$ cat config.mk
export PLATFORM = asap7
export DESIGN_NAME = mem_arb_ctrl
export DESIGN_NICKNAME = d
export VERILOG_FILES = /design/src/rtl/mem_pkg.sv /design/src/rtl/rr_arb2.sv /design/src/rtl/mem_arb_ctrl.sv
export SDC_FILE = /design/constraint.sdc
export NUM_CORES = 1
export LEC_CHECK = 0
export BUFFER_PORTS_ARGS = -buffer_cell BUFx2_ASAP7_75t_R
export CORE_ASPECT_RATIO = 1.1
export CORE_MARGIN = 0.5
export CORE_UTILIZATION = 56
export CORNER = TC
export DETAILED_ROUTE_END_ITERATION = 6
export GPL_ROUTABILITY_DRIVEN = 1
export PLACE_DENSITY_LB_ADDON = 0.2
export SKIP_LAST_GASP = 1
export SLEW_MARGIN = 20
export SYNTH_ARGS = -nofsm -noshare
export SYNTH_HDL_FRONTEND = slang
export SYNTH_SLANG_ARGS = --single-unit
$ cat constraint.sdc
# times in ps, capacitances in fF
create_clock -name clk -period 770 [get_ports clk]
set_input_delay 77 -clock clk [delete_from_list [all_inputs] [get_ports clk]]
set_output_delay 77 -clock clk [all_outputs]
set_load 1 [all_outputs]
$ cat src/rtl/mem_pkg.sv
// Shared constants for the shared-memory arbiter/sequencer: state encoding,
// requester (owner) encoding and datapath width.
package mem_pkg;

    localparam int DATA_W = 16;

    localparam logic [1:0] ST_IDLE   = 2'd0;
    localparam logic [1:0] ST_ACCESS = 2'd1;
    localparam logic [1:0] ST_RESP   = 2'd2;

    localparam logic OWN_IF = 1'b0;
    localparam logic OWN_DM = 1'b1;

endpackage

$ cat src/rtl/rr_arb2.sv
// Two-requester round-robin arbiter. One requester may be masked out, which
// lets the RESP cycle re-arbitrate without re-granting the finishing owner.
module rr_arb2
    import mem_pkg::*;
(
    input  logic req_if,
    input  logic req_dm,
    input  logic last_grant,
    input  logic exclude_valid,
    input  logic exclude_owner,
    output logic grant_valid,
    output logic grant_owner
);

    logic eff_if;
    logic eff_dm;

    assign eff_if = req_if & ~(exclude_valid & (exclude_owner == OWN_IF));
    assign eff_dm = req_dm & ~(exclude_valid & (exclude_owner == OWN_DM));

    assign grant_valid = eff_if | eff_dm;

    // On a tie the requester that was not served last wins.
    always_comb begin
        grant_owner = OWN_IF;
        if (eff_if && eff_dm) begin
            grant_owner = ~last_grant;
        end else if (eff_dm) begin
            grant_owner = OWN_DM;
        end
    end

endmodule

$ cat src/rtl/mem_arb_ctrl.sv
// Arbitrates one single-port word memory between instruction fetch and data
// access. Optional misaligned-address rejection: MEM_ARB_ALIGN_CHK_EN.
module mem_arb_ctrl
    import mem_pkg::*;
#(
    parameter int LATENCY = 2,
    parameter int CNT_W   = 4
) (
    input  logic              clk,
    input  logic              rst,
    input  logic              if_req,
    input  logic [DATA_W-1:0] if_addr,
    output logic [DATA_W-1:0] if_rdata,
    output logic              if_done,
    output logic              if_stall,
    input  logic              dm_rd,
    input  logic              dm_wr,
    input  logic [DATA_W-1:0] dm_addr,
    input  logic [DATA_W-1:0] dm_wdata,
    output logic [DATA_W-1:0] dm_rdata,
    output logic              dm_done,
    output logic              dm_stall,
    output logic              mem_en,
    output logic              mem_wr,
    output logic [DATA_W-1:0] mem_addr,
    output logic [DATA_W-1:0] mem_wdata,
    input  logic [DATA_W-1:0] mem_rdata,
    output logic              err,
    output logic [1:0]        dbg_state
);

    localparam logic [CNT_W-1:0] CNT_INIT = CNT_W'(LATENCY - 1);

    // Handshake: a requester raises its request and holds it, with stable
    // address/data, until its done pulse; stall = request & ~done. Inputs are
    // sampled only on the grant edge of each transaction.

    logic [1:0]        state;
    logic              owner;
    logic              last_grant;
    logic              lat_wr;
    logic [DATA_W-1:0] lat_addr;
    logic [DATA_W-1:0] lat_wdata;
    logic [CNT_W-1:0]  cnt;

    logic              dm_req;
    logic              arb_excl;
    logic              grant_valid;
    logic              grant_owner;
    logic              take_grant;
    logic [DATA_W-1:0] grant_addr;
    logic              grant_wr;
    logic              grant_misaligned;

    assign dm_req   = dm_rd | dm_wr;
    assign arb_excl = (state == ST_RESP);

    rr_arb2 u_arb (
        .req_if       (if_req),
        .req_dm       (dm_req),
        .last_grant   (last_grant),
        .exclude_valid(arb_excl),
        .exclude_owner(owner),
        .grant_valid  (grant_valid),
        .grant_owner  (grant_owner)
    );

    assign take_grant = grant_valid & ((state == ST_IDLE) | (state == ST_RESP));
    assign grant_addr = (grant_owner == OWN_DM) ? dm_addr : if_addr;
    assign grant_wr   = (grant_owner == OWN_DM) & dm_wr;

`ifdef MEM_ARB_ALIGN_CHK_EN
    logic lat_err;

    assign grant_misaligned = grant_addr[0];

    always_ff @(posedge clk or posedge rst) begin
        if (rst) begin
            lat_err <= 1'b0;
        end else if (take_grant) begin
            lat_err <= grant_misaligned;
        end
    end

    assign err = (state == ST_RESP) & lat_err;
`else
    assign grant_misaligned = 1'b0;
    assign err              = 1'b0;
`endif

    always_ff @(posedge clk or posedge rst) begin
        if (rst) begin
            state      <= ST_IDLE;
            owner      <= OWN_IF;
            last_grant <= OWN_IF;
            lat_wr     <= 1'b0;
            lat_addr   <= '0;
            lat_wdata  <= '0;
            cnt        <= '0;
            if_rdata   <= '0;
            dm_rdata   <= '0;
        end else begin
            case (state)
                ST_IDLE, ST_RESP: begin
                    if (take_grant) begin
                        owner      <= grant_owner;
                        last_grant <= grant_owner;
                        lat_addr   <= grant_addr;
                        lat_wr     <= grant_wr;
                        lat_wdata  <= dm_wdata;
                        cnt        <= CNT_INIT;
                        // A rejected request skips the memory entirely.
                        state      <= grant_misaligned ? ST_RESP : ST_ACCESS;
                    end else begin
                        state <= ST_IDLE;
                    end
                end
                ST_ACCESS: begin
                    if (cnt == '0) begin
                        if (!lat_wr) begin
                            if (owner == OWN_DM) begin
                                dm_rdata <= mem_rdata;
                            end else begin
                                if_rdata <= mem_rdata;
                            end
                        end
                        state <= ST_RESP;
                    end else begin
                        cnt <= cnt - 1'b1;
                    end
                end
                default: state <= ST_IDLE;
            endcase
        end
    end

    assign mem_en    = (state == ST_ACCESS);
    assign mem_wr    = (state == ST_ACCESS) & lat_wr & (cnt == '0);
    assign mem_addr  = lat_addr;
    assign mem_wdata = lat_wdata;

    assign if_done  = (state == ST_RESP) & (owner == OWN_IF);
    assign dm_done  = (state == ST_RESP) & (owner == OWN_DM);
    assign if_stall = if_req & ~if_done;
    assign dm_stall = dm_req & ~dm_done;

    assign dbg_state = state;

endmodule

==> results of run 1 <==
registers in the layout (all words and copies together) (netlist names):
| signal | cells |
|---|---|
| last_grant | 1 |
| lat_wr | 1 |
| dbg_state | 2 |
| cnt | 4 |
| mem_wdata | 16 |
| mem_addr | 16 |
| dm_rdata | 16 |
| if_rdata | 16 |
routing by layer:
layer	routed length (µm)	global-route usage, %	up-vias
M7	0	0	-
M6	0	0	0
M5	48	4.752	0
M4	131	3.764	81
M3	539	23.76	323
M2	362	24.92	2140
M1	-	-	1533
Yosys cell counts, types with 2 or more instances:
library cell	n
INVx1	74
OA31x2	17
AND4x2	2
AND2x2	3
BUFx4f	3
AND3x1	19
OR3x1	3
OA21x2	66
BUFx3	2
AND5x2	2
NAND2x1	5
BUFx6f	9
NOR2x1	2
OR2x2	34
BUFx2	9
DFFASRHQNx1	72
AO21x1	34
OAI21x1	3
OA211x2	2
cell type report:
cell class	count	area [µm²]	share of cell area (%)
clock buffer	14	1.254	1.808
clock inverter	2	0.1458	0.2102
inverter	77	3.470	5.003
multi-input combinational	199	21.49	30.99
sequential	72	27.29	39.35
tap	76	2.216	3.195
tie	73	3.193	4.604
timing repair buffer	141	10.29	14.84
worst paths after layout:
path / startpoint / depth (start not counted) / slack [ps] / to
max: dbg_state[0] / 4 / 360 / dm_done
min: dm_wdata[12] / 2 / 29 / mem_wdata[12]
max reg2reg: dbg_state[1] / 4 / 364 / mem_addr[12]
min reg2reg: cnt[2] / 1 / 72 / cnt[2]
max in group asynchronous: rst / 3 / 642 / mem_wdata[14]
min in group asynchronous: rst / 3 / 64 / dm_rdata[15]
cells by family (layout without fill, tap and decap cells):
kind of cell | after synthesis | count (layout)
compound gates | 125 | 125
buf+inv | 100 | 234
simple gates | 74 | 74
flops | 72 | 72
other cells | 2 | 73
metrics by stage:
| stage | setup slack, ps | power (W) | cell area, µm² | utilization, % | hold WS [ps] |
|---|---|---|---|---|---|
| floorplan | 493.6 | 0.0004897 | 57.91 | - | 68.73 |
| global placement | 308.6 | 0.0005525 | 67.94 | 70.89 | 71.85 |
| finish | 359.7 | 0.0006169 | 69.36 | 72.36 | 28.91 |
| CTS | 298.0 | 0.0006190 | 69.34 | 72.35 | 24.74 |
| global route | 343.8 | 0.0006391 | 69.36 | 72.36 | 20.32 |
| detailed placement | 298.2 | 0.0005580 | 67.94 | 70.89 | 73.37 |
where the power goes:
| group | leakage [nW] | switching (W) | internal, W | total (W) |
|---|---|---|---|---|
| Clock | 1.52 | 0.0000373 | 0.0000262 | 0.0000635 |
| Combinational | 30.2 | 0.000151 | 0.000186 | 0.000337 |
| Sequential | 13.3 | 0.0000228 | 0.000193 | 0.000216 |
| Total | 45.0 | 0.000211 | 0.000406 | 0.000617 |
worst reg2reg max path: stages, from the launching register on:
cell	delay, ps
DFFASRHQNx1	96
OR2x2	39
AO21x2	68
NAND2x2	106
OA31x2	79
==> flow_summary.toml, run 1 <==
[finish]
stdcell_count = 654
layout_common_cells = "152 x BUFx2, 73 x INVx1, 72 x DFFASRHQNx1, 72 x TIEHIx1, 66 x OA21x2"
area_growth_pct = 26.55
fillCellCount = 514
diodes = 0
nets = 642
final_common_cell = "BUFx2"
drive_above_1_share_pct = 50.00

[clocking]
clk_latency_ps = 64
cts_setup_buffers = 0
cts.sinks = 72
numCtsBuffers = 9
cts_tree = "built"
holdBufCountCts = 0
cts.clk_slew.worst_paths_ps = 36
ctsResizeCount = 0
cts_max_level = 3
clk_path_buf_depth = 2
root_buffer = "BUFx2"

[outcome]
status = "completed"

[yosys]
yosysWarnings = 1
synthTopCellsByArea = "DFFASRHQNx1 50%, OA21x2 12%, OA31x2 6.8%, INVx1 5.9%, AO21x1 5.4%"
avgSynthCellArea_um2 = 0.1469
synth_xor_area_share_pct = 0
synthesis.area_um2 = 54.81
synth.top_cell.area_share_pct = 49.80
synth_compound_area_share_pct = 26.31
async_flop_share_pct = 100.0
synth_top_cell_by_area = "DFFASRHQNx1"
post_synth_num_cell_types = 31
synthCells = 373
yosys.area_share.adder_pct = 0
ys_seq_elements = 72
yosysSeqAreaShare_pct = 49.80
synth_flop_cell = "DFFASRHQNx1"
synth-simple-area-share_pct = 12.88
synth_comb_area_leader = "compound AO/OA/AOI/OAI gates"

[grt]
grt_pass1_wl_mm = 1.747
overflow = 0
grt_pass1_vias = 3895
grt_usage_pct = 11.59
grt_max_degree = 73

[routing]
drtIter0Drc = 97
vias = 4077
routedWlPerCell_um = 1.654
drc = 0
wl_mm = 1.082
dr.pass1.iters = 4
vias_per_cell = 6.234
drtAntennaViolNets = 0

[floorplanning]
initial_core_util_pct = 57.18
fp.dieH_um = 11.38
core_um2 = 95.85
num_io_pins = 142
rows = 38
die-area_um2 = 118.7
die_x_um = 10.43

[worst_setup_path]
crit_path_start_kind = "flip-flop"
worstSetupPathType = "flip-flop to primary output"
path_max_fanout = 19
worstSetupEndpointType = "primary output"
worst_ep_required_time_ps = 693
slowest_stage = "DFFASRHQNx1"
cp.buffers_inverters = 3
worst_ep_arrival_time_ps = 333
cpPeakStageDelay_ps = 86
crit_family = "buffers and inverters"
path_cells = "INVx3, OR3x1, INVx4, BUFx2"

[power]
peakVddDrop_v = 0.002966
power_leakage_nw = 44.98
power.density_nw_per_um2 = 8894

[timing]
period_needed_ps = 410.3
slew_violations = 0
rsz0062_at_grt = "no"
slew_headroom_pct = 28.15
fin_tns_setup_ps = 0
hold_viol = 0
setup_violations = 0
clock.fmax_mhz = 2438
period_share_pct = 53.28
skew_ps = 6.766
worst_slew_pin_slew_ps = 229.9

[flow_run]
cap_violations = 0

[placed_design]
io_buffers = 140
hpwl_um = 791.5
dp.cells = 638
gp_congestion = 0.5732

[hold_path]
hp-class = "input pin to flip-flop"
(Power assumes the default switching activity.)
==> run 2, diff against run 1 <==
ABC_AREA = 1   (was not set)
CORE_UTILIZATION = 47   (was 56)
clock period = 350 ps   (was 770 ps; I/O delays follow)
==> flow_summary.toml, run 2 <==
[clocking]
cts.sinks = 72
cts_max_level = 3
cts_tree = "built"
root_buffer = "BUFx4"
clk_latency_ps = 62
clk_path_buf_depth = 2
numCtsBuffers = 9
cts.clk_slew.worst_paths_ps = 23

[finish]
fillCellCount = 669
design_area_um2 = 76.46
diodes = 0
area_growth_pct = 33.74
final_common_cell = "BUFx2"
nets = 753
utilization_pct = 64.69
layout_common_cells = "175 x BUFx2, 121 x INVx1, 88 x NAND2x1, 87 x OAI21x1"
drive_above_1_share_pct = 32.80
stdcell_count = 773

[yosys]
ys_seq_elements = 72
yosys-top-cells-count = "122 x INVx1, 88 x NAND2x1, 87 x OAI21x1"
async_flop_share_pct = 100.0
post_synth_num_cell_types = 21
synthTopCellsByArea = "DFFASRHQNx1 48%, OAI21x1 18%, NAND2x1 13%, INVx1 9.3%, AND2x2 2.8%"
synth_flop_cell = "DFFASRHQNx1"
synth_top_cell_by_area = "DFFASRHQNx1"
synthCells = 437
yosysSeqAreaShare_pct = 47.74
yosysMostFrequentCell = "INVx1"
avgSynthCellArea_um2 = 0.1308
synthesis.area_um2 = 57.17
synth.top_cell.area_share_pct = 47.74
yosysWarnings = 1

[routing]
wl_m3_um = 532
wl_m4_um = 100
routedWlPerCell_um = 1.392
drtIter0Drc = 133
drt-m2-wl_um = 398
drtAntennaViolNets = 0
drc = 0
wl_mm = 1.076
dr.pass1.iters = 3
vias = 4279
vias_per_cell = 5.536

[worst_setup_path]
worstSetupEndpointType = "primary output"
crit_path_start_kind = "flip-flop"
worst_ep_required_time_ps = 315
path_max_fanout = 8
worstSetupPathType = "flip-flop to primary output"
worst_ep_arrival_time_ps = 284

[floorplanning]
num_io_pins = 142
initial_core_util_pct = 48.37
fp.dieH_um = 12.57
rows = 42
core_um2 = 118.2
die-area_um2 = 144.7
die_x_um = 11.52

[power]
peakVddDrop_v = 0.008692
power_leakage_nw = 48.24
power.density_nw_per_um2 = 17770

[placed_design]
postPlaceCellArea_um2 = 72.14
gp_congestion = 0.5468
hpwl_um = 821
io_buffers = 140
pre_cts_ws_ps = 56.69
dp.cells = 723

[grt]
overflow = 0
grt_pass1_vias = 4318
grt_pass1_wl_mm = 1.891
grt_usage_pct = 9.724
grt_max_degree = 43

[hold_path]
hp-class = "input pin to flip-flop"

[timing]
rsz0062_at_grt = "no"
hold_viol = 0
slew_headroom_pct = 55.16
slew_violations = 0
period_needed_ps = 318.8
skew_ps = 3.981
setup_slack_ps = 31.15
clock.fmax_mhz = 3136
period_share_pct = 91.10
worst_slew_pin_slew_ps = 143.5
setup_violations = 0
fin_tns_setup_ps = 0

[outcome]
status = "completed"

[flow_run]
cap_violations = 0
run 2: cell types whose count changed after synthesis, moves of 34 or more:
cell,before,now
OAI21x1,3,87
AO21x1,34,0
OA21x2,66,2
INVx1,74,122
OR2x2,34,0
NAND2x1,5,88
run 2: stage by stage:
stage / total power, W / hold slack (ps)
2_1_floorplan: 0.001016 / 39.27
3_3_place_gp: 0.001180 / 56.06
3_5_place_dp: 0.001192 / 56.49
4_1_cts: 0.001370 / 3.248
5_1_grt: 0.001422 / 1.876
6_report: 0.001359 / 4.607
run 2: path summary, 6_finish.rpt:
check,cells past startpoint,from,to,slack (ps)
min reg2reg,1,mem_wdata[14],mem_wdata[14],56
max,5,dbg_state[0],mem_wr,31
max in group asynchronous,4,rst,mem_addr[11],226
max reg2reg,7,dbg_state[1],mem_addr[7],56
min in group asynchronous,3,rst,mem_wdata[5],12
min,4,dm_addr[11],mem_addr[11],5
run 2: per-layer routing:
layer	GRT usage [%]	part of all wire [%]	vias to the layer above
M5	3.163	4.1	0
M2	21.19	37	2257
M6	0	0	0
M3	19.55	49	253
M7	0	0	-
M4	3.827	9.3	78
M1	-	-	1691
run 2: cell families after synthesis:
kind of cell | Yosys count | synth area share [%]
compound gates | 94 | 19.23
buf+inv | 143 | 13.03
flops | 72 | 47.74
other cells | 2 | 0.1530
simple gates | 126 | 19.84
run 2: timing repair:
action / in CTS / in global routing
resized for setup: 0 / 0
endpoints found under the hold margin: 55 / 0
setup buffers: 0 / 0
hold buffers: 34 / 0
run 2: report_power, final:
| part | switching (W) | leakage (nW) | internal (W) |
|---|---|---|---|
| sequential | 0.0000583 | 12.4 | 0.000417 |
| clock | 0.0000874 | 2.30 | 0.0000863 |
| combinational | 0.000420 | 33.5 | 0.000290 |
run 2: critical path, stage by stage (launching register included):
cell	delay, ps
DFFASRHQNx1	88
NOR2x2	36
INVx1	30
NOR2x1	23
AND2x2	24
BUFx2	19
run 2: layout make-up:
cell class,instances,area (µm²),area share (%)
Multi-Input combinational cell,220,22.34,29.21
Sequential cell,72,27.29,35.70
Clock inverter,3,0.2624,0.3432
Inverter,124,5.497,7.189
Clock buffer,13,1.575,2.059
Timing Repair Buffer,184,13.85,18.12
Tie cell,73,3.193,4.176
Tap cell,84,2.449,3.204
==> run 3, diff against run 2 <==
==> constraint.sdc (replaced) <==
# times in ps, capacitances in fF
create_clock -name clk -period 350 [get_ports clk]
set_input_delay 17.5 -clock clk [delete_from_list [all_inputs] [get_ports clk]]
set_output_delay 17.5 -clock clk [all_outputs]
set_load 1 [all_outputs]
==> flow_summary.toml, run 3 (synthesized netlist as in run 2, its figures left out) <==
[worst_setup_path]
worstSetupEndpointType = "flip-flop"
path_cells = "INVx4, NAND2x2, OAI21x1, BUFx3, NOR2x2, AND2x2, OAI21x1, BUFx2"
slowest_stage = "DFFASRHQNx1"
path_max_fanout = 17
worst_ep_arrival_time_ps = 357
worst_ep_required_time_ps = 396
r2r_cells = 8
worstSetupPathType = "flip-flop to flip-flop"
cpPeakStageDelay_ps = 76
cpMostUsedCell = "OAI21x1"
crit_path_start_kind = "flip-flop"

[finish]
final_common_cell = "BUFx2"
multiInputGateArea_um2 = 22.34
layout_common_cells = "241 x BUFx2, 121 x INVx1, 88 x NAND2x1, 87 x OAI21x1"
area_growth_pct = 42.16
diodes = 0
drive_above_1_share_pct = 38.68
fillCellCount = 621
register_area_um2 = 27.29
nets = 819

[clocking]
root_buffer = "BUFx4"
numCtsBuffers = 9
ctsResizeCount = 0
cts_max_level = 3
cts.sinks = 72
clk_latency_ps = 62
cts_tree = "built"
clk_path_buf_depth = 2
holdBufCountCts = 100
cts_setup_buffers = 0
cts.clk_slew.worst_paths_ps = 24

[floorplanning]
initial_core_util_pct = 48.37
die-area_um2 = 144.7
num_io_pins = 142
core_um2 = 118.2
rows = 42
die_x_um = 11.52
fp.dieH_um = 12.57

[grt]
grt_pass1_wl_mm = 1.976
overflow = 0
grt_usage_pct = 10.13
grt_pass1_vias = 4566
grt_max_degree = 43

[routing]
drc = 0
wl_mm = 1.129
drtIter0Drc = 132
vias_per_cell = 5.410
drtAntennaViolNets = 0
routedWlPerCell_um = 1.346
dr.pass1.iters = 4
vias = 4539

[hold_path]
whs_path_depth = 5
hp-class = "input pin to flip-flop"

[timing]
period_share_pct = 88.79
period_needed_ps = 310.8
slew_violations = 0
slew_headroom_pct = 54.72
worst_slew_pin_slew_ps = 144.9
setup_slack_ps = 39.22
clock.fmax_mhz = 3218
rsz0062_at_grt = "no"
setup_violations = 0
hold_viol = 0
skew_ps = 4.152
fin_tns_setup_ps = 0

[power]
seq_power_share_pct = 33.8
clockPowerShare_pct = 12.3
p_switching_w = 0.0005788
power.density_nw_per_um2 = 17340
peakVddDrop_v = 0.008758
internal_power_w = 0.0008299
power_leakage_nw = 52.77
p_sw_share_pct = 41.09
power_frac_comb_pct = 53.9

[flow_run]
cap_violations = 0

[placed_design]
hpwl_um = 821
io_buffers = 140
pre_cts_ws_ps = 56.69
gp_congestion = 0.5468

[outcome]
status = "completed"
run 3: power by group through the flow:
| stage | logic (W) | registers [W] | clock network (W) |
|---|---|---|---|
| 6_report | 0.000760 | 0.000476 | 0.000174 |
| 5_1_grt | 0.000807 | 0.000482 | 0.000184 |
| 4_1_cts | 0.000765 | 0.000476 | 0.000175 |
| 3_5_place_dp | 0.000709 | 0.000484 | 0 |
| 3_3_place_gp | 0.000698 | 0.000482 | 0 |
| 2_1_floorplan | 0.000539 | 0.000477 | 0 |
run 3: stage by stage:
stage / hold slack (ps) / instance area, µm² / util [%] / std cells / total power, W
final: 6.855 / 81.27 / 68.76 / 839 / 0.001409
after global routing: 4.533 / 81.27 / 68.76 / 839 / 0.001472
after CTS: 5.816 / 81.27 / 68.76 / 839 / 0.001417
after detailed placement: 43.49 / 72.14 / 61.04 / 723 / 0.001192
after global placement: 42.92 / 72.14 / 61.04 / 723 / 0.001180
after floorplan: 21.77 / 60.27 / - / 508 / 0.001016
run 3: layer usage:
metal | up-vias | track usage (%) | wire, µm
M7 | - | 0 | 0
M5 | 0 | 3.191 | 45
M6 | 0 | 0 | 0
M2 | 2358 | 21.64 | 400
M3 | 277 | 20.82 | 573
M1 | 1823 | - | -
M4 | 81 | 3.937 | 109
run 3: cell type report:
cell class / instances / share of cell area, %
timing repair buffer: 250 / 22.96
tie: 73 / 3.929
tap: 84 / 3.014
multi-input combinational: 220 / 27.48
sequential: 72 / 33.58
inverter: 124 / 6.764
clock buffer: 13 / 1.938
clock inverter: 3 / 0.3229
run 3: critical path, delay by kind of cell, from the launching register on:
family	cells	cell delay, ps
simple gates	3	96
compound gates	2	33
flops	1	76
buf+inv	3	83
run 3: worst paths after layout:
path                               startpoint       endpoint  slack, ps
worst max-delay path             dbg_state[1]    mem_addr[3]         39
worst min-delay path              dm_wdata[3]   mem_wdata[3]          7
worst max register to register   dbg_state[1]    mem_addr[3]         39
worst min register to register  mem_wdata[14]  mem_wdata[14]         56
max in group asynchronous                 rst   dbg_state[1]        226
min in group asynchronous                 rst   mem_wdata[5]         11
